<file path="src/rtl/book_feed_arbiter.sv">
// rtl/book_feed_arbiter.sv - round-robin arbiter sharing the order_book market-data write port
// Optional feature macro BOOK_FEED_BURST_LOCK_EN: a winner keeps priority for up to BURST_MAX grants.
module book_feed_arbiter #(
    parameter int NUM_SRC    = 4,
    parameter int DATA_W     = 32,
    parameter int GAP_CYCLES = 1,
    parameter int BURST_MAX  = 4
) (
    input  logic                          clk,
    input  logic                          reset,
    input  logic [NUM_SRC*DATA_W-1:0]     src_data,
    input  logic [NUM_SRC-1:0]            src_valid,
    output logic [NUM_SRC-1:0]            src_ready,
    input  logic                          book_hold,
    output logic [DATA_W-1:0]             md_data,
    output logic                          md_valid,
    output logic [$clog2(NUM_SRC)-1:0]    md_src,
    output logic [15:0]                   xfer_count
);

    localparam int SRC_W = $clog2(NUM_SRC);
    localparam int GAP_W = (GAP_CYCLES > 1) ? $clog2(GAP_CYCLES + 1) : 1;

    if (NUM_SRC < 2 || NUM_SRC > 8 || BURST_MAX < 1) begin : g_bad_param
        $error("book_feed_arbiter: NUM_SRC must be 2..8 and BURST_MAX at least 1");
    end

    typedef enum logic {
        ST_ARB,
        ST_GAP
    } state_t;

    state_t              state_q, state_d;
    logic [SRC_W-1:0]    rr_ptr_q, rr_ptr_d;
    logic [GAP_W-1:0]    gap_cnt_q, gap_cnt_d;
    logic [DATA_W-1:0]   md_data_q, md_data_d;
    logic                md_valid_q, md_valid_d;
    logic [SRC_W-1:0]    md_src_q, md_src_d;
    logic [15:0]         xfer_count_q, xfer_count_d;
    logic [SRC_W-1:0]    win_idx;
    logic                win_found;
    logic                xfer;

`ifdef BOOK_FEED_BURST_LOCK_EN
    localparam int BURST_W = $clog2(BURST_MAX + 1);
    logic [BURST_W-1:0]  burst_cnt_q, burst_cnt_d;
    logic [BURST_W-1:0]  base_cnt;
`endif

    function automatic logic [SRC_W-1:0] next_idx(input logic [SRC_W-1:0] i);
        if (int'(i) == NUM_SRC - 1) return '0;
        return i + 1'b1;
    endfunction

    // Scan from the far end back towards rr_ptr so the last hit is the highest-priority requester.
    always_comb begin : p_winner
        int cand;
        win_idx   = '0;
        win_found = 1'b0;
        cand      = 0;
        for (int off = NUM_SRC - 1; off >= 0; off--) begin
            cand = (int'(rr_ptr_q) + off) % NUM_SRC;
            if (src_valid[cand[SRC_W-1:0]]) begin
                win_idx   = cand[SRC_W-1:0];
                win_found = 1'b1;
            end
        end
    end

    always_comb begin
        src_ready = '0;
        if (!reset && state_q == ST_ARB && win_found && !book_hold) begin
            src_ready[win_idx] = 1'b1;
        end
    end

    assign xfer = (src_ready & src_valid) != '0;

    always_comb begin
        state_d      = state_q;
        rr_ptr_d     = rr_ptr_q;
        gap_cnt_d    = gap_cnt_q;
        md_data_d    = md_data_q;
        md_valid_d   = 1'b0;
        md_src_d     = md_src_q;
        xfer_count_d = xfer_count_q;
`ifdef BOOK_FEED_BURST_LOCK_EN
        burst_cnt_d  = burst_cnt_q;
        base_cnt     = (win_idx == rr_ptr_q) ? burst_cnt_q : '0;
`endif
        case (state_q)
            ST_ARB: begin
                if (xfer) begin
                    md_valid_d   = 1'b1;
                    md_data_d    = src_data[win_idx*DATA_W +: DATA_W];
                    md_src_d     = win_idx;
                    xfer_count_d = xfer_count_q + 16'd1;
`ifdef BOOK_FEED_BURST_LOCK_EN
                    if (int'(base_cnt) + 1 >= BURST_MAX) begin
                        rr_ptr_d    = next_idx(win_idx);
                        burst_cnt_d = '0;
                    end else begin
                        rr_ptr_d    = win_idx;
                        burst_cnt_d = base_cnt + 1'b1;
                    end
`else
                    rr_ptr_d     = next_idx(win_idx);
`endif
                    if (GAP_CYCLES > 0) begin
                        state_d   = ST_GAP;
                        gap_cnt_d = GAP_W'(GAP_CYCLES);
                    end
                end
`ifdef BOOK_FEED_BURST_LOCK_EN
                // A locked owner that has gone idle gives up its priority.
                else if (burst_cnt_q != '0 && !src_valid[rr_ptr_q]) begin
                    rr_ptr_d    = next_idx(rr_ptr_q);
                    burst_cnt_d = '0;
                end
`endif
            end
            ST_GAP: begin
                gap_cnt_d = gap_cnt_q - 1'b1;
                if (gap_cnt_q <= GAP_W'(1)) begin
                    state_d = ST_ARB;
                end
            end
            default: state_d = ST_ARB;
        endcase
    end

    always_ff @(posedge clk or posedge reset) begin
        if (reset) begin
            state_q      <= ST_ARB;
            rr_ptr_q     <= '0;
            gap_cnt_q    <= '0;
            md_data_q    <= '0;
            md_valid_q   <= 1'b0;
            md_src_q     <= '0;
            xfer_count_q <= '0;
`ifdef BOOK_FEED_BURST_LOCK_EN
            burst_cnt_q  <= '0;
`endif
        end else begin
            state_q      <= state_d;
            rr_ptr_q     <= rr_ptr_d;
            gap_cnt_q    <= gap_cnt_d;
            md_data_q    <= md_data_d;
            md_valid_q   <= md_valid_d;
            md_src_q     <= md_src_d;
            xfer_count_q <= xfer_count_d;
`ifdef BOOK_FEED_BURST_LOCK_EN
            burst_cnt_q  <= burst_cnt_d;
`endif
        end
    end

    assign md_data    = md_data_q;
    assign md_valid   = md_valid_q;
    assign md_src     = md_src_q;
    assign xfer_count = xfer_count_q;

endmodule

</file>
<file path="config.mk">
export PLATFORM = asap7
export DESIGN_NAME = book_feed_arbiter
export DESIGN_NICKNAME = d
export VERILOG_FILES = /design/src/rtl/book_feed_arbiter.sv
export SDC_FILE = /design/constraint.sdc
export NUM_CORES = 1
export LEC_CHECK = 0
export ABC_AREA = 1
export BUFFER_PORTS_ARGS = -buffer_cell BUFx2_ASAP7_75t_R
export CORE_UTILIZATION = 40
export CORNER = TC
export DETAILED_ROUTE_END_ITERATION = 8
export GPL_ROUTABILITY_DRIVEN = 0
export GPL_TIMING_DRIVEN = 0
export PLACE_DENSITY = 0.73
export SYNTH_ARGS = -nofsm -noshare
export SYNTH_HDL_FRONTEND = slang
export SYNTH_SLANG_ARGS = --single-unit
</file>
<file path="constraint.sdc">
# times in ps, capacitances in fF
create_clock -name clk -period 730 [get_ports clk]
set_clock_uncertainty 20 [all_clocks]
set_input_delay 146 -clock clk [delete_from_list [all_inputs] [get_ports clk]]
set_output_delay 146 -clock clk [all_outputs]
set_load 2 [all_outputs]
</file>
<file path="asap7_excerpts/config.mk">
# Some lines of asap7/config.mk
# A value set with ?= is a default, which the design's own settings replace.
export DONT_USE_CELLS          = *x1p*_ASAP7* *xp*_ASAP7*
export DONT_USE_CELLS          += SDF* ICG*
export PLACE_DENSITY ?= 0.60
export MIN_ROUTING_LAYER       ?= M2
export MIN_CLK_ROUTING_LAYER   ?= M4
export MAX_ROUTING_LAYER       ?= M7
</file>
<file path="asap7_excerpts/tech.lef">
# Some lines of asap7/lef/asap7_tech_1x_201209.lef
LAYER M1
  TYPE ROUTING ;
  DIRECTION VERTICAL ;
  PITCH 0.036 ;
  WIDTH 0.018 ;
END M1
LAYER M2
  TYPE ROUTING ;
  DIRECTION HORIZONTAL ;
  WIDTH 0.018 ;
  PITCH 0.045 0.036 ;
END M2
LAYER M3
  TYPE ROUTING ;
  DIRECTION VERTICAL ;
  PITCH 0.036 ;
  WIDTH 0.018 ;
END M3
LAYER M4
  TYPE ROUTING ;
  DIRECTION HORIZONTAL ;
  PITCH 0.048 ;
  WIDTH 0.024 ;
END M4
LAYER M5
  TYPE ROUTING ;
  DIRECTION VERTICAL ;
  PITCH 0.048 ;
  WIDTH 0.024 ;
END M5
LAYER M6
  TYPE ROUTING ;
  DIRECTION HORIZONTAL ;
  PITCH 0.064 ;
  WIDTH 0.032 ;
END M6
LAYER M7
  TYPE ROUTING ;
  DIRECTION VERTICAL ;
  PITCH 0.064 ;
  WIDTH 0.032 ;
  TYPE ROUTING ;
  DIRECTION VERTICAL ;
END M7
# Some lines of asap7/lef/asap7sc7p5t_28_R_1x_220121a.lef
SITE asap7sc7p5t
  CLASS CORE ;
  SIZE 0.054 BY 0.270 ;
END asap7sc7p5t
</file>
<file path="asap7_excerpts/setRC.tcl">
# Some lines of asap7/setRC.tcl
# Resistance in kohm and capacitance in fF, per um of wire. Final timing uses extracted values instead.
set_layer_rc -layer M2 -resistance 4.62311E-02 -capacitance 1.84542E-01
set_layer_rc -layer M3 -resistance 3.63251E-02 -capacitance 1.53955E-01
set_layer_rc -layer M4 -resistance 2.03083E-02 -capacitance 1.89434E-01
set_layer_rc -layer M5 -resistance 1.93005E-02 -capacitance 1.71593E-01
set_layer_rc -layer M6 -resistance 1.18619E-02 -capacitance 1.76146E-01
set_layer_rc -layer M7 -resistance 1.25311E-02 -capacitance 1.47030E-01
set_wire_rc -signal -resistance 3.23151E-02 -capacitance 1.73323E-01
set_wire_rc -clock -resistance 5.13971E-02 -capacitance 1.44549E-01
</file>
<file path="asap7_excerpts/cells.lib">
/* Parts of the Liberty data used for synthesis and timing (excerpt, values as in the source).
   Cells: for some kinds of gate, the type with the most total area after synthesis of run 1. Some
   cells of the worst setup path after synthesis of run 1 are included. Some of that path's arcs
   have their delay table, with only the index points near the path's slews and loads. Units and
   nominal conditions, the same in each file, are given once. Other cells, attributes and tables are
   omitted. */
/* asap7/lib/NLDM/asap7sc7p5t_AO_RVT_TT_nldm_211120.lib.gz */
library (asap7sc7p5t_AO_RVT_TT_nldm_211120) {
  delay_model : table_lookup;
  capacitive_load_unit (1,ff);
  leakage_power_unit : "1pW";
  time_unit : "1ps";
  voltage_unit : "1V";
  input_threshold_pct_fall : 50;
  input_threshold_pct_rise : 50;
  nom_temperature : 25;
  nom_voltage : 0.7;
  output_threshold_pct_fall : 50;
  output_threshold_pct_rise : 50;
  slew_lower_threshold_pct_fall : 10;
  slew_lower_threshold_pct_rise : 10;
  slew_upper_threshold_pct_fall : 90;
  slew_upper_threshold_pct_rise : 90;
  operating_conditions (PVT_0P7V_25C) {
    process : 1;
    temperature : 25;
    voltage : 0.7;
  }
  cell (AOI21x1_ASAP7_75t_R) {
    area : 0.11664;
    leakage_power () {
      value : 126.959;
    }
    pin (Y) {
      direction : output;
      function : "(!A1 * !B) + (!A2 * !B)";
    }
    pin (A1) {
      direction : input;
      capacitance : 1.11252;
    }
    pin (A2) {
      direction : input;
      capacitance : 0.963289;
    }
    pin (B) {
      direction : input;
      capacitance : 1.13437;
    }
  }
}
/* asap7/lib/NLDM/asap7sc7p5t_INVBUF_RVT_TT_nldm_220122.lib.gz */
library (asap7sc7p5t_INVBUF_RVT_TT_nldm_211120) {
  lu_table_template (delay_template_7x7_x1) {
    variable_1 : input_net_transition;
    variable_2 : total_output_net_capacitance;
  }
  cell (INVx1_ASAP7_75t_R) {
    area : 0.04374;
    pin (Y) {
      direction : output;
      function : "!A";
      timing () {
        related_pin : "A";
        timing_sense : negative_unate;
        timing_type : combinational;
        cell_rise (delay_template_7x7_x1) {
          index_1 ("5, 10");
          index_2 ("23.04, 46.08");
          values ( \
            "95.0852, 185.841", \
            "96.774, 187.526" \
          );
        }
      }
    }
    pin (A) {
      direction : input;
      capacitance : 0.619928;
    }
  }
  cell (INVx2_ASAP7_75t_R) {
    area : 0.05832;
    pin (Y) {
      direction : output;
      function : "!A";
      timing () {
        related_pin : "A";
        timing_sense : negative_unate;
        timing_type : combinational;
        cell_rise (delay_template_7x7_x1) {
          index_1 ("10, 20, 40");
          index_2 ("2.88, 5.76, 11.52");
          values ( \
            "11.1874, 16.9408, 28.3718", \
            "14.8192, 20.7805, 32.1129", \
            "20.0835, 27.8112, 39.6002" \
          );
        }
      }
    }
    pin (A) {
      direction : input;
      capacitance : 1.19281;
    }
  }
}
/* asap7/lib/NLDM/asap7sc7p5t_OA_RVT_TT_nldm_211120.lib.gz */
library (asap7sc7p5t_OA_RVT_TT_nldm_211120) {
  cell (OAI21x1_ASAP7_75t_R) {
    area : 0.11664;
    leakage_power () {
      value : 140.085;
    }
    pin (Y) {
      direction : output;
      function : "(!A1 * !A2) + (!B)";
    }
    pin (A1) {
      direction : input;
      capacitance : 1.1124;
    }
    pin (A2) {
      direction : input;
      capacitance : 0.952497;
    }
    pin (B) {
      direction : input;
      capacitance : 1.25069;
    }
  }
}
/* asap7/lib/NLDM/asap7sc7p5t_SEQ_RVT_TT_nldm_220123.lib */
library (asap7sc7p5t_SEQ_RVT_TT_nldm_220123) {
  cell (DFFASRHQNx1_ASAP7_75t_R) {
    area : 0.37908;
    leakage_power () {
      value : 288.555;
    }
    pin (QN) {
      direction : output;
      function : "IQN";
    }
    pin (CLK) {
      direction : input;
      capacitance : 0.462899;
    }
    pin (D) {
      direction : input;
      capacitance : 0.561679;
    }
    pin (RESETN) {
      direction : input;
      capacitance : 0.73979;
    }
    pin (SETN) {
      direction : input;
      capacitance : 1.07945;
    }
    ff (IQN,IQNN) {
      clear : "!SETN";
      clocked_on : "CLK";
      next_state : "!D";
      preset : "!RESETN";
    }
  }
}
/* asap7/lib/NLDM/asap7sc7p5t_SIMPLE_RVT_TT_nldm_211120.lib.gz */
library (asap7sc7p5t_SIMPLE_RVT_TT_nldm_211120) {
  lu_table_template (delay_template_7x7_x1) {
    variable_1 : input_net_transition;
    variable_2 : total_output_net_capacitance;
  }
  cell (AND3x1_ASAP7_75t_R) {
    area : 0.08748;
    pin (Y) {
      direction : output;
      function : "(A * B * C)";
      timing () {
        related_pin : "B";
        timing_sense : positive_unate;
        timing_type : combinational;
        cell_rise (delay_template_7x7_x1) {
          index_1 ("160, 320");
          index_2 ("1.44, 2.88, 5.76");
          values ( \
            "48.1499, 54.9234, 67.0659", \
            "59.7234, 66.812, 79.244" \
          );
        }
      }
    }
    pin (A) {
      direction : input;
      capacitance : 0.589755;
    }
    pin (B) {
      direction : input;
      capacitance : 0.553015;
    }
    pin (C) {
      direction : input;
      capacitance : 0.55229;
    }
  }
  cell (AND4x1_ASAP7_75t_R) {
    area : 0.10206;
    pin (Y) {
      direction : output;
      function : "(A * B * C * D)";
      timing () {
        related_pin : "B";
        timing_sense : positive_unate;
        timing_type : combinational;
        cell_rise (delay_template_7x7_x1) {
          index_1 ("10, 20, 40");
          index_2 ("0.72, 1.44, 2.88, 5.76");
          values ( \
            "29.0644, 33.2194, 40.2012, 52.5087", \
            "31.2459, 35.3909, 42.3627, 54.6418", \
            "35.6354, 39.8292, 46.6872, 59.0501" \
          );
        }
      }
    }
    pin (A) {
      direction : input;
      capacitance : 0.59462;
    }
    pin (B) {
      direction : input;
      capacitance : 0.552521;
    }
    pin (C) {
      direction : input;
      capacitance : 0.549304;
    }
    pin (D) {
      direction : input;
      capacitance : 0.567779;
    }
  }
  cell (NAND2x2_ASAP7_75t_R) {
    area : 0.1458;
    pin (Y) {
      direction : output;
      function : "(!A) + (!B)";
      timing () {
        related_pin : "A";
        timing_sense : negative_unate;
        timing_type : combinational;
        cell_fall (delay_template_7x7_x1) {
          index_1 ("10, 20, 40");
          index_2 ("2.88, 5.76");
          values ( \
            "10.8969, 15.0795", \
            "13.0343, 17.5274", \
            "16.1821, 21.4643" \
          );
        }
      }
    }
    pin (A) {
      direction : input;
      capacitance : 1.92205;
    }
    pin (B) {
      direction : input;
      capacitance : 2.03952;
    }
  }
  cell (NAND3x1_ASAP7_75t_R) {
    area : 0.16038;
    leakage_power () {
      value : 116.986;
    }
    pin (Y) {
      direction : output;
      function : "(!A) + (!B) + (!C)";
    }
    pin (A) {
      direction : input;
      capacitance : 1.29358;
    }
    pin (B) {
      direction : input;
      capacitance : 1.26033;
    }
    pin (C) {
      direction : input;
      capacitance : 1.208;
    }
  }
}
</file>
# Cells and area after synthesis of run 1, for the excerpt's cell types
# synth_cell_usage
cell,count,area_um2
DFFASRHQNx1,53,20.091
AOI21x1,105,12.247
NAND3x1,49,7.859
OAI21x1,57,6.648
INVx1,78,3.412
NAND2x2,6,0.875
AND3x1,4,0.350
INVx2,3,0.175
AND4x1,1,0.102
other types (19),201,20.514
total,557,72.273

# Slew, load and delay along the worst setup path after synthesis of run 1
# OpenSTA, ideal clock, no wires.
# synth_launch
path_type,input to output
input_arrival_ps,146.0
# synth_path_arcs
cell,arc,edge_in_out,in_slew_ps,fanout,load_fF,cell_delay_ps
INVx1,A -> Y,fall -> rise,0.0,54,39.76,159.3
AND3x1,B -> Y,rise -> rise,347.8,1,1.92,64.1
NAND2x2,A -> Y,rise -> fall,28.6,6,4.40,16.9
INVx2,A -> Y,fall -> rise,19.7,10,7.95,25.0
AND4x1,B -> Y,rise -> rise,37.6,1,2.00,42.0
# synth_capture
arrival_ps,453.3
required_ps,564.0
setup_slack_ps,110.7

==> flow_summary.yaml, run 1 <==
cells_and_area:
  final_cell_area_um2: 92.3
  antenna_cells: 0
  drive_above_1_share_pct: 37.9
  nets: 941
  fin_cells: 905
  areaGrowthSynthToFinish_pct: 27.7
  fillers: 981
sta:
  fin_tns_setup_ps: 0
  setup_viol: 0
  fmax_ghz: 1.68
  finalWorstSetupSlack_ps: 135
  fin_hold_ws_ps: 36.2
  fin_crit_ps: 595
  finalCritPeriodShare_pct: 81.5
  drv_slew: 0
  worstMarginPinSlew_ps: 120
  finalHoldViolations: 0
  grt_setup_unrepaired: "false"
  timing.slew.headroom_pct: 62.5
power_and_ir_drop:
  p_comb_share_pct: 78.6
  netSwitchingPower_uw: 514
  p_leak_uw: 0.0646
  clkPwrFrac_pct: 4.7
  powerDensity_nw_per_um2: 10200
  p_int_uw: 432
  p_sw_share_pct: 54.3
  ir_drop_mv: 3.14
  power_frac_seq_pct: 16.8
routing:
  drc_errors: 0
  m3WireLength_um: 838
  drt-m2-wl_um: 659
  wl_per_cell_um: 2.05
  routed_via_density: 6.39
  route.m4.wl_um: 151
  drtIter0Drc: 116
  wirelength_mm: 1.85
  topRoutingLayerUsed: "M5"
  vias: 5780
  ant_nets: 0
  drtPass1Iterations: 4
logic_synthesis:
  synth_top_cell_by_area: "DFFASRHQNx1"
  synth-compound-area-share_pct: 30.9
  synth.avg_cell_area_um2: 0.130
  synth-xor-area-share_pct: 2.90
  yosys.area_share.simple_pct: 27.6
  syn_area_um2: 72.3
  synth.ff_latch_count: 53
  yosys_warnings: 1
  ys.flop_type: "DFFASRHQNx1"
  synth.distinct_cells: 28
  synthAdderAreaFrac_pct: 0
  synth_async_sr_flop_share_pct: 100
  synth_top_area_share_pct: 27.8
  synth_comb_area_leader: "compound AO/OA/AOI/OAI gates"
  synth-seq-area-share_pct: 27.8
  synth_cells: 557
  yosys-top-cells-area: "DFFASRHQNx1, AOI21x1, NAND3x1"
floorplanning:
  dieArea_um2: 238
  top_level_ports: 190
  rows: 49
  die_y_um: 15.4
  die_width_um: 15.4
  core_area_um2: 177
  start_util_pct: 40.8
worst_setup_path:
  crit_path_start: "reset"
  r2r-end: "md_data[21]"
  crit_fanout: 31
  setup.worst_path.end_class: "primary output"
  cp_cell_sequence: "BUFx2 -> INVx2 -> BUFx16f -> AND3x1 -> NAND2x2 -> INVx2 -> NAND2x2 -> NOR2x1 -> BUFx2"
  critPathCapture: "src_ready[3]"
  cp.arrival_ps: 429
  worstPathRequired_ps: 564
  crit_type: "in -> out"
  ff2ff_setup_slack_ps: 329
  critical-path-max-stage-delay_ps: 48
  reg2reg_depth: 13
  worstReg2RegStart: "rr_ptr_q[0]"
  cp_slowest_cell: "INVx2"
  crit_family: "buffers and inverters"
  crit_cells: 9
  crit_buf_inv: 5
  crit_path_start_kind: "input pin"
hold_path:
  hold_class: "reg -> reg"
clocking:
  ctsHtreeMaxLevel: 2
  cts_tree: "done"
  clk_latency_ps: 60
  numCtsBuffers: 5
  cts_resized: 0
  cts_setup_buffers: 0
  clockBufferDepth: 2
  cts_sinks: 53
  clk_pin_slew_ps: 30
  clock-root-buffer: "BUFx4"
  hold_buffers: 0
run_status:
  status: "complete, no violations"
placement:
  dp_cells: 897
  hpwl_mm: 1.56
  placed_area_um2: 91.5
  pre_cts_ws_ps: 138
  portBuffers: 189
global_routing:
  gr-total-overflow: 0
  grt_usage_pct: 9.49
  grt_pass1_wl_mm: 2.87
  grt_pass1_vias: 5630
  grt_start_max_net_pins: 32
flow_run:
  maxCapViolCount: 0
-- cells by family after synthesis --
| logic type | Yosys count |
|---|---|
| buffers and inverters | 123 |
| other | 1 |
| xor gates and xnor gates | 13 |
| AOI/OAI and AO/OA | 185 |
| and+or+nand+nor | 182 |
| DFF | 53 |
-- sequential cells by signal, indices dropped and copies added (netlist names) --
| name | cells |
|---|---|
| md_data | 32 |
| rr_ptr_q | 2 |
| md_src | 2 |
| xfer_count | 16 |
| md_valid | 1 |
-- cell usage in the layout, fill, tap and decap left out --
cell type | Yosys | final
AND2x2 | 39 | 39
AND3x1 | 4 | 4
AND4x1 | 1 | 1
AO21x1 | 3 | 3
AOI211x1 | 16 | 16
AOI21x1 | 105 | 105
BUFx16f | 0 | 1
BUFx2 | 17 | 207
BUFx3 | 11 | 11
BUFx4 | 1 | 6
BUFx4f | 1 | 1
BUFx5 | 1 | 1
BUFx6f | 11 | 11
DFFASRHQNx1 | 53 | 53
INVx1 | 78 | 77
INVx2 | 3 | 4
INVx3 | 0 | 1
INVx5 | 0 | 1
NAND2x1 | 33 | 33
NAND2x2 | 6 | 6
NAND3x1 | 49 | 49
NOR2x1 | 42 | 42
NOR2x2 | 1 | 1
OA21x2 | 4 | 4
OAI21x1 | 57 | 57
OR3x1 | 5 | 5
OR4x1 | 2 | 2
TIEHIx1 | 1 | 53
XNOR2x2 | 1 | 1
XOR2x1 | 1 | 1
XOR2x2 | 11 | 11
-- worst min path at each step --
| stage | startpoint | endpoint | slack, ps | cells after the start |
|---|---|---|---|---|
| global placement | md_src[0] | md_src[0] | 37 | 1 |
| global route | md_src[0] | md_src[0] | 39 | 1 |
| detailed placement | md_src[0] | md_src[0] | 38 | 1 |
| finish | md_src[0] | md_src[0] | 36 | 1 |
| floorplan | md_src[0] | md_src[0] | 35 | 1 |
| CTS | md_src[0] | md_src[0] | 37 | 1 |
-- per-layer routing --
metal  track usage (%)  up-vias
M7                   0        -
M6                   0        0
M5                6.51        0
M4                2.56      155
M3                17.8      345
M2                20.0     3025
M1                   -     2255
-- metrics by stage --
| step | total power, uW | utilization (%) |
|---|---|---|
| after global placement | 903 | 51.5 |
| final | 946 | 52.1 |
| after CTS | 950 | 52.1 |
| after floorplan | 779 | - |
| after detailed placement | 907 | 51.7 |
| after global routing | 987 | 52.1 |
-- power groups by stage --
| stage | clock [uW] | sequential (uW) | combinational [uW] |
|---|---|---|---|
| after global placement | 0 | 161 | 742 |
| after global routing | 47.7 | 161 | 779 |
| after detailed placement | 0 | 161 | 746 |
| after floorplan | 0 | 158 | 621 |
| final | 44.0 | 158 | 743 |
| after CTS | 45.3 | 159 | 747 |
-- cell type report --
class | instances | area (um^2) | area share, %
Timing Repair Buffer | 190 | 14.1 | 15.3
Tie cell | 53 | 2.32 | 2.51
Clock inverter | 2 | 0.175 | 0.190
Inverter | 81 | 3.60 | 3.90
Multi-Input combinational cell | 380 | 44.4 | 48.1
Buffer | 42 | 4.14 | 4.49
Clock buffer | 6 | 0.583 | 0.632
Tap cell | 98 | 2.86 | 3.10
Sequential cell | 53 | 20.1 | 21.8
-- synth_stat cells (2+ instances only) --
cell type    number
NAND2x2           6
AND3x1            4
BUFx6f           11
BUFx2            17
NAND2x1          33
OR3x1             5
BUFx3            11
AOI21x1         105
XOR2x2           11
AND2x2           39
OAI21x1          57
NOR2x1           42
AO21x1            3
INVx2             3
DFFASRHQNx1      53
OR4x1             2
OA21x2            4
NAND3x1          49
INVx1            78
AOI211x1         16
No activity file was read; power rests on OpenSTA's default activity.
==> run 2: changes to the inputs <==
--- a/config.mk
+++ b/config.mk
@@ -5,14 +5,14 @@
 export SDC_FILE = /design/constraint.sdc
 export NUM_CORES = 1
 export LEC_CHECK = 0
-export ABC_AREA = 1
+export ABC_AREA = 0
 export BUFFER_PORTS_ARGS = -buffer_cell BUFx2_ASAP7_75t_R
 export CORE_UTILIZATION = 40
 export CORNER = TC
 export DETAILED_ROUTE_END_ITERATION = 8
 export GPL_ROUTABILITY_DRIVEN = 0
 export GPL_TIMING_DRIVEN = 0
-export PLACE_DENSITY = 0.73
+export PLACE_DENSITY = 0.77
 export SYNTH_ARGS = -nofsm -noshare
 export SYNTH_HDL_FRONTEND = slang
 export SYNTH_SLANG_ARGS = --single-unit
==> constraint.sdc (replaced) <==
# times in ps, capacitances in fF
create_clock -name clk -period 600 [get_ports clk]
set_clock_uncertainty 20 [all_clocks]
set_input_delay 120 -clock clk [delete_from_list [all_inputs] [get_ports clk]]
set_output_delay 120 -clock clk [all_outputs]
set_load 2 [all_outputs]
==> flow_summary.yaml, run 2 <==
clocking:
  ctsHtreeMaxLevel: 2
  cts_sinks: 53
  clockBufferDepth: 2
  clk_pin_slew_ps: 27
  numCtsBuffers: 5
  clk_latency_ps: 59
  hold_buffers: 0
  clock-root-buffer: "BUFx4"
  cts_resized: 0
  cts_tree: "done"
  cts_setup_buffers: 0
sta:
  finalHoldViolations: 0
  finalWorstSetupSlack_ps: 91.2
  fin_tns_setup_ps: 0
  timing.slew.headroom_pct: 59.8
  fmax_ghz: 1.97
  finalCritPeriodShare_pct: 84.8
  grt_setup_unrepaired: "false"
  drv_slew: 0
  worstMarginPinSlew_ps: 129
  setup_viol: 0
  fin_crit_ps: 509
power_and_ir_drop:
  p_leak_uw: 0.0515
  ir_drop_mv: 2.22
  powerDensity_nw_per_um2: 6630
placement:
  portBuffers: 189
  pre_cts_ws_ps: 107
  placed_area_um2: 70.7
  dp_cells: 698
  hpwl_mm: 1.26
floorplanning:
  top_level_ports: 190
  die_width_um: 13.4
  core_area_um2: 126
  die_y_um: 13.4
  dieArea_um2: 179
  rows: 41
  start_util_pct: 41.3
worst_setup_path:
  ff2ff_setup_slack_ps: 250
  crit_path_start_kind: "flop"
  setup.worst_path.end_class: "primary output"
  reg2reg_depth: 7
  crit_fanout: 10
  worstReg2RegStart: "rr_ptr_q[1]"
  crit_type: "reg -> out"
  cp.arrival_ps: 369
  worstPathRequired_ps: 460
  r2r-end: "md_data[2]"
cells_and_area:
  final_common_cell: "BUFx2"
  final_core_util_pct: 56.9
  final-seq-area_um2: 20.1
  nets: 758
  fillers: 710
  drive_above_1_share_pct: 57.0
  areaGrowthSynthToFinish_pct: 37.7
  multi_input_area_um2: 26.5
  antenna_cells: 0
  largest_reg_flops: 32
  final_cell_mix: "BUFx2, AND2x2, AO221x1, INVx1"
  fin_cells: 705
  final_cell_area_um2: 71.4
global_routing:
  grt_usage_pct: 10.4
  grt_pass1_vias: 4664
  grt_pass1_wl_mm: 2.36
  grt_start_max_net_pins: 29
  gr-total-overflow: 0
hold_path:
  hold_depth: 2
  hold_class: "reg -> reg"
  hold_start: "md_src[0]"
  min_to: "md_src[0]"
flow_run:
  maxCapViolCount: 0
run_status:
  status: "complete, no violations"
logic_synthesis:
  synth_cells: 374
  syn_area_um2: 51.9
  yosys_warnings: 1
  synth.ff_latch_count: 53
  synth-seq-area-share_pct: 38.7
  synth.avg_cell_area_um2: 0.139
  ys.flop_type: "DFFASRHQNx1"
  yosysMostFrequentCell: "AND2x2"
  synth_top_cell_by_area: "DFFASRHQNx1"
  synth.distinct_cells: 29
  yosys-top-cells-area: "DFFASRHQNx1, AO221x1, AND2x2"
  synth_commonest_cells: "AND2x2, AO221x1, INVx1"
  synth_top_area_share_pct: 38.7
  synth_async_sr_flop_share_pct: 100
routing:
  wirelength_mm: 1.57
  drc_errors: 0
  ant_nets: 0
  vias: 4918
  wl_per_cell_um: 2.23
  routed_via_density: 6.98
  drtIter0Drc: 227
  drtPass1Iterations: 5
[run 2: cells by family (layout without fill, tap and decap cells)]
| family | Yosys count | count (layout) | synth area share (%) |
|---|---|---|---|
| XOR/XNOR | 12 | 12 | 3.71 |
| buffers and inverters | 91 | 288 | 10.2 |
| AO/OA/AOI/OAI | 110 | 110 | 28.4 |
| AND/OR/NAND/NOR | 107 | 107 | 19.0 |
| other | 1 | 53 | 0.0843 |
| flip-flops | 53 | 53 | 38.7 |
[run 2: worst max-delay path, stage by stage (launching register included)]
cell	delay, ps
DFFASRHQNx1	89
AND2x2	35
AO21x1	26
AO221x1	44
BUFx2	40
NOR2x1	26
AND2x2	26
BUFx2	20
[run 2: cell type report]
class,instances,share of cell area [%]
plain buffers,32,3.78
clock buffers,7,1.06
inverters,59,3.63
multi-input cells,229,37.1
flip-flops and latches,53,28.1
well taps,82,3.35
tie cells,53,3.25
repair buffers,190,19.7
[run 2: worst max-delay path by stage]
stage | from | endpoint | slack, ps | depth (start not counted)
5_1_grt | rr_ptr_q[1] | src_ready[3] | 75 | 7
2_1_floorplan | src_valid[0] | src_ready[1] | 174 | 6
4_1_cts | rr_ptr_q[1] | src_ready[1] | 91 | 7
3_3_place_gp | src_valid[3] | src_ready[3] | 111 | 8
6_report | rr_ptr_q[1] | src_ready[3] | 91 | 7
3_5_place_dp | src_valid[3] | src_ready[1] | 107 | 8
[run 2: where the power goes]
group	internal, uW	total (uW)	switching [uW]
combinational	125	250	125
clock	22.4	54.0	31.6
sequential	151	170	18.3
[run 2: metal layers]
layer / part of all wire [%] / GRT usage (%) / routed length (um) / vias to the layer above
M1: - / - / - / 1791
M4: 14 / 3.39 / 214 / 125
M7: 0 / 0 / 0 / -
M3: 43 / 18.7 / 675 / 452
M2: 34 / 23.4 / 526 / 2548
M5: 9.7 / 6.24 / 153 / 2
M6: 0 / 0 / 0 / 0
[run 2: stage by stage]
step / total power [uW] / hold slack (ps)
CTS: 476 / 51.4
finish: 474 / 51.4
global placement: 419 / 50.5
global route: 493 / 53.7
detailed placement: 423 / 52.1
floorplan: 342 / 51.1
==> run 3: changes to the inputs <==
==> constraint.sdc (replaced) <==
# times in ps, capacitances in fF
create_clock -name clk -period 481 [get_ports clk]
set_clock_uncertainty 20 [all_clocks]
set_input_delay 96.2 -clock clk [delete_from_list [all_inputs] [get_ports clk]]
set_output_delay 96.2 -clock clk [all_outputs]
set_load 2 [all_outputs]
==> flow_summary.yaml, run 3 (synthesis gave the netlist of run 2 again) <==
worst_setup_path:
  ff2ff_setup_slack_ps: 132
  cp_cell_sequence: "AND2x2 -> AO21x1 -> AO221x1 -> BUFx3 -> NOR2x1 -> AND2x2 -> BUFx2"
  cp.arrival_ps: 345
  worstReg2RegStart: "rr_ptr_q[1]"
  worstPathRequired_ps: 365
  setup.worst_path.end_class: "primary output"
  cp_slowest_cell: "DFFASRHQNx1"
  reg2reg_depth: 7
  critical-path-max-stage-delay_ps: 77
  crit_type: "reg -> out"
  timing.critical_path.mode_cell: "AND2x2"
  crit_fanout: 10
  crit_path_start_kind: "flop"
  r2r-end: "md_data[29]"
placement:
  portBuffers: 189
  placed_area_um2: 70.7
  hpwl_mm: 1.26
  dp_cells: 698
routing:
  ant_nets: 0
  m3WireLength_um: 684
  drtIter0Drc: 212
  route.m4.wl_um: 220
  drc_errors: 0
  routed_via_density: 7.02
  drt-m2-wl_um: 518
  wirelength_mm: 1.58
  drtPass1Iterations: 4
  vias: 4962
  wl_per_cell_um: 2.23
sta:
  fin_crit_ps: 462
  finalCritPeriodShare_pct: 95.9
  grt_setup_unrepaired: "false"
  fin_tns_setup_ps: 0
  setup_viol: 0
  fin_hold_ws_ps: 39.3
  drv_slew: 0
  finalHoldViolations: 0
  timing.slew.headroom_pct: 60.0
  worstMarginPinSlew_ps: 128
  fmax_ghz: 2.17
cells_and_area:
  final_cell_area_um2: 71.6
  final_common_cell: "BUFx2"
  fillers: 707
  fin_cells: 707
  drive_above_1_share_pct: 57.1
  final_cell_mix: "BUFx2, AND2x2, AO221x1, INVx1"
  nets: 760
  largest_reg_flops: 32
  antenna_cells: 0
  areaGrowthSynthToFinish_pct: 38.0
floorplanning:
  dieArea_um2: 179
  start_util_pct: 41.3
  top_level_ports: 190
  die_y_um: 13.4
  rows: 41
  core_area_um2: 126
  die_width_um: 13.4
power_and_ir_drop:
  p_leak_uw: 0.0518
  ir_drop_mv: 2.77
  powerDensity_nw_per_um2: 8300
  power_uw: 594
run_status:
  status: "complete, no violations"
global_routing:
  gr-total-overflow: 0
  grt_start_max_net_pins: 29
  grt_usage_pct: 10.4
  grt_pass1_wl_mm: 2.37
  grt_pass1_vias: 4675
clocking:
  cts_sinks: 53
  clockBufferDepth: 2
  ctsHtreeMaxLevel: 2
  clock-root-buffer: "BUFx4"
  numCtsBuffers: 5
  clk_pin_slew_ps: 28
  cts_tree: "done"
  clk_latency_ps: 59
flow_run:
  maxCapViolCount: 0
hold_path:
  hold_class: "in -> async"
[run 3: cell count changes in the layout (fill, tap and decap cells not counted), sizes merged]
cell  delta
BUF      +2
[run 3: stage by stage]
step / utilization, % / worst slack (ps)
finish: 57.0 / 19.5
global route: 57.0 / 5.80
CTS: 57.0 / 11.4
detailed placement: 56.3 / 36.0
global placement: 56.0 / 39.8
floorplan: - / 102
[run 3: worst max path at each step]
stage | end | slack (ps) | start | cells past startpoint
3_5_place_dp | src_ready[1] | 36 | src_valid[3] | 8
4_1_cts | src_ready[1] | 11 | rr_ptr_q[1] | 7
5_1_grt | src_ready[3] | 6 | rr_ptr_q[1] | 7
3_3_place_gp | src_ready[3] | 40 | src_valid[3] | 8
6_report | src_ready[3] | 19 | rr_ptr_q[1] | 7
2_1_floorplan | src_ready[1] | 102 | src_valid[0] | 6
[run 3: worst max-delay path: cells and delay by family, from the launching register on]
kind / cells / cell delay, ps
simple gates: 3 / 81
flops: 1 / 77
buf+inv: 2 / 55
compound gates: 2 / 70
[run 3: repair_timing]
item                       in CTS  in global routing
gates cloned                    0                  0
hold buffers                    0                  0
setup endpoints to repair       2                  2
setup buffers                   2                  0
resized for setup               0                  1
hold endpoints to repair        0                  0
[run 3: routing by layer]
layer	up-vias	GRT usage, %
M4	123	3.39
M3	467	18.9
M5	2	6.24
M1	1795	-
M6	0	0
M2	2575	23.4
M7	-	0
[run 3: cell type report]
type                    count  area [um^2]  share of cell area, %
repair buffers            192         14.3                   19.9
plain buffers              32         2.71                   3.79
flip-flops and latches     53         20.1                   28.1
well taps                  82         2.39                   3.34
clock buffers               7        0.758                   1.06
multi-input cells         229         26.5                   37.0
tie cells                  53         2.32                   3.24
inverters                  59         2.60                   3.62
[run 3: where the power goes]
group / total [uW] / internal, uW / switching, uW
clock: 67.3 / 28.0 / 39.3
combinational: 317 / 159 / 158
sequential: 210 / 189 / 21.5
total: 594 / 375 / 219
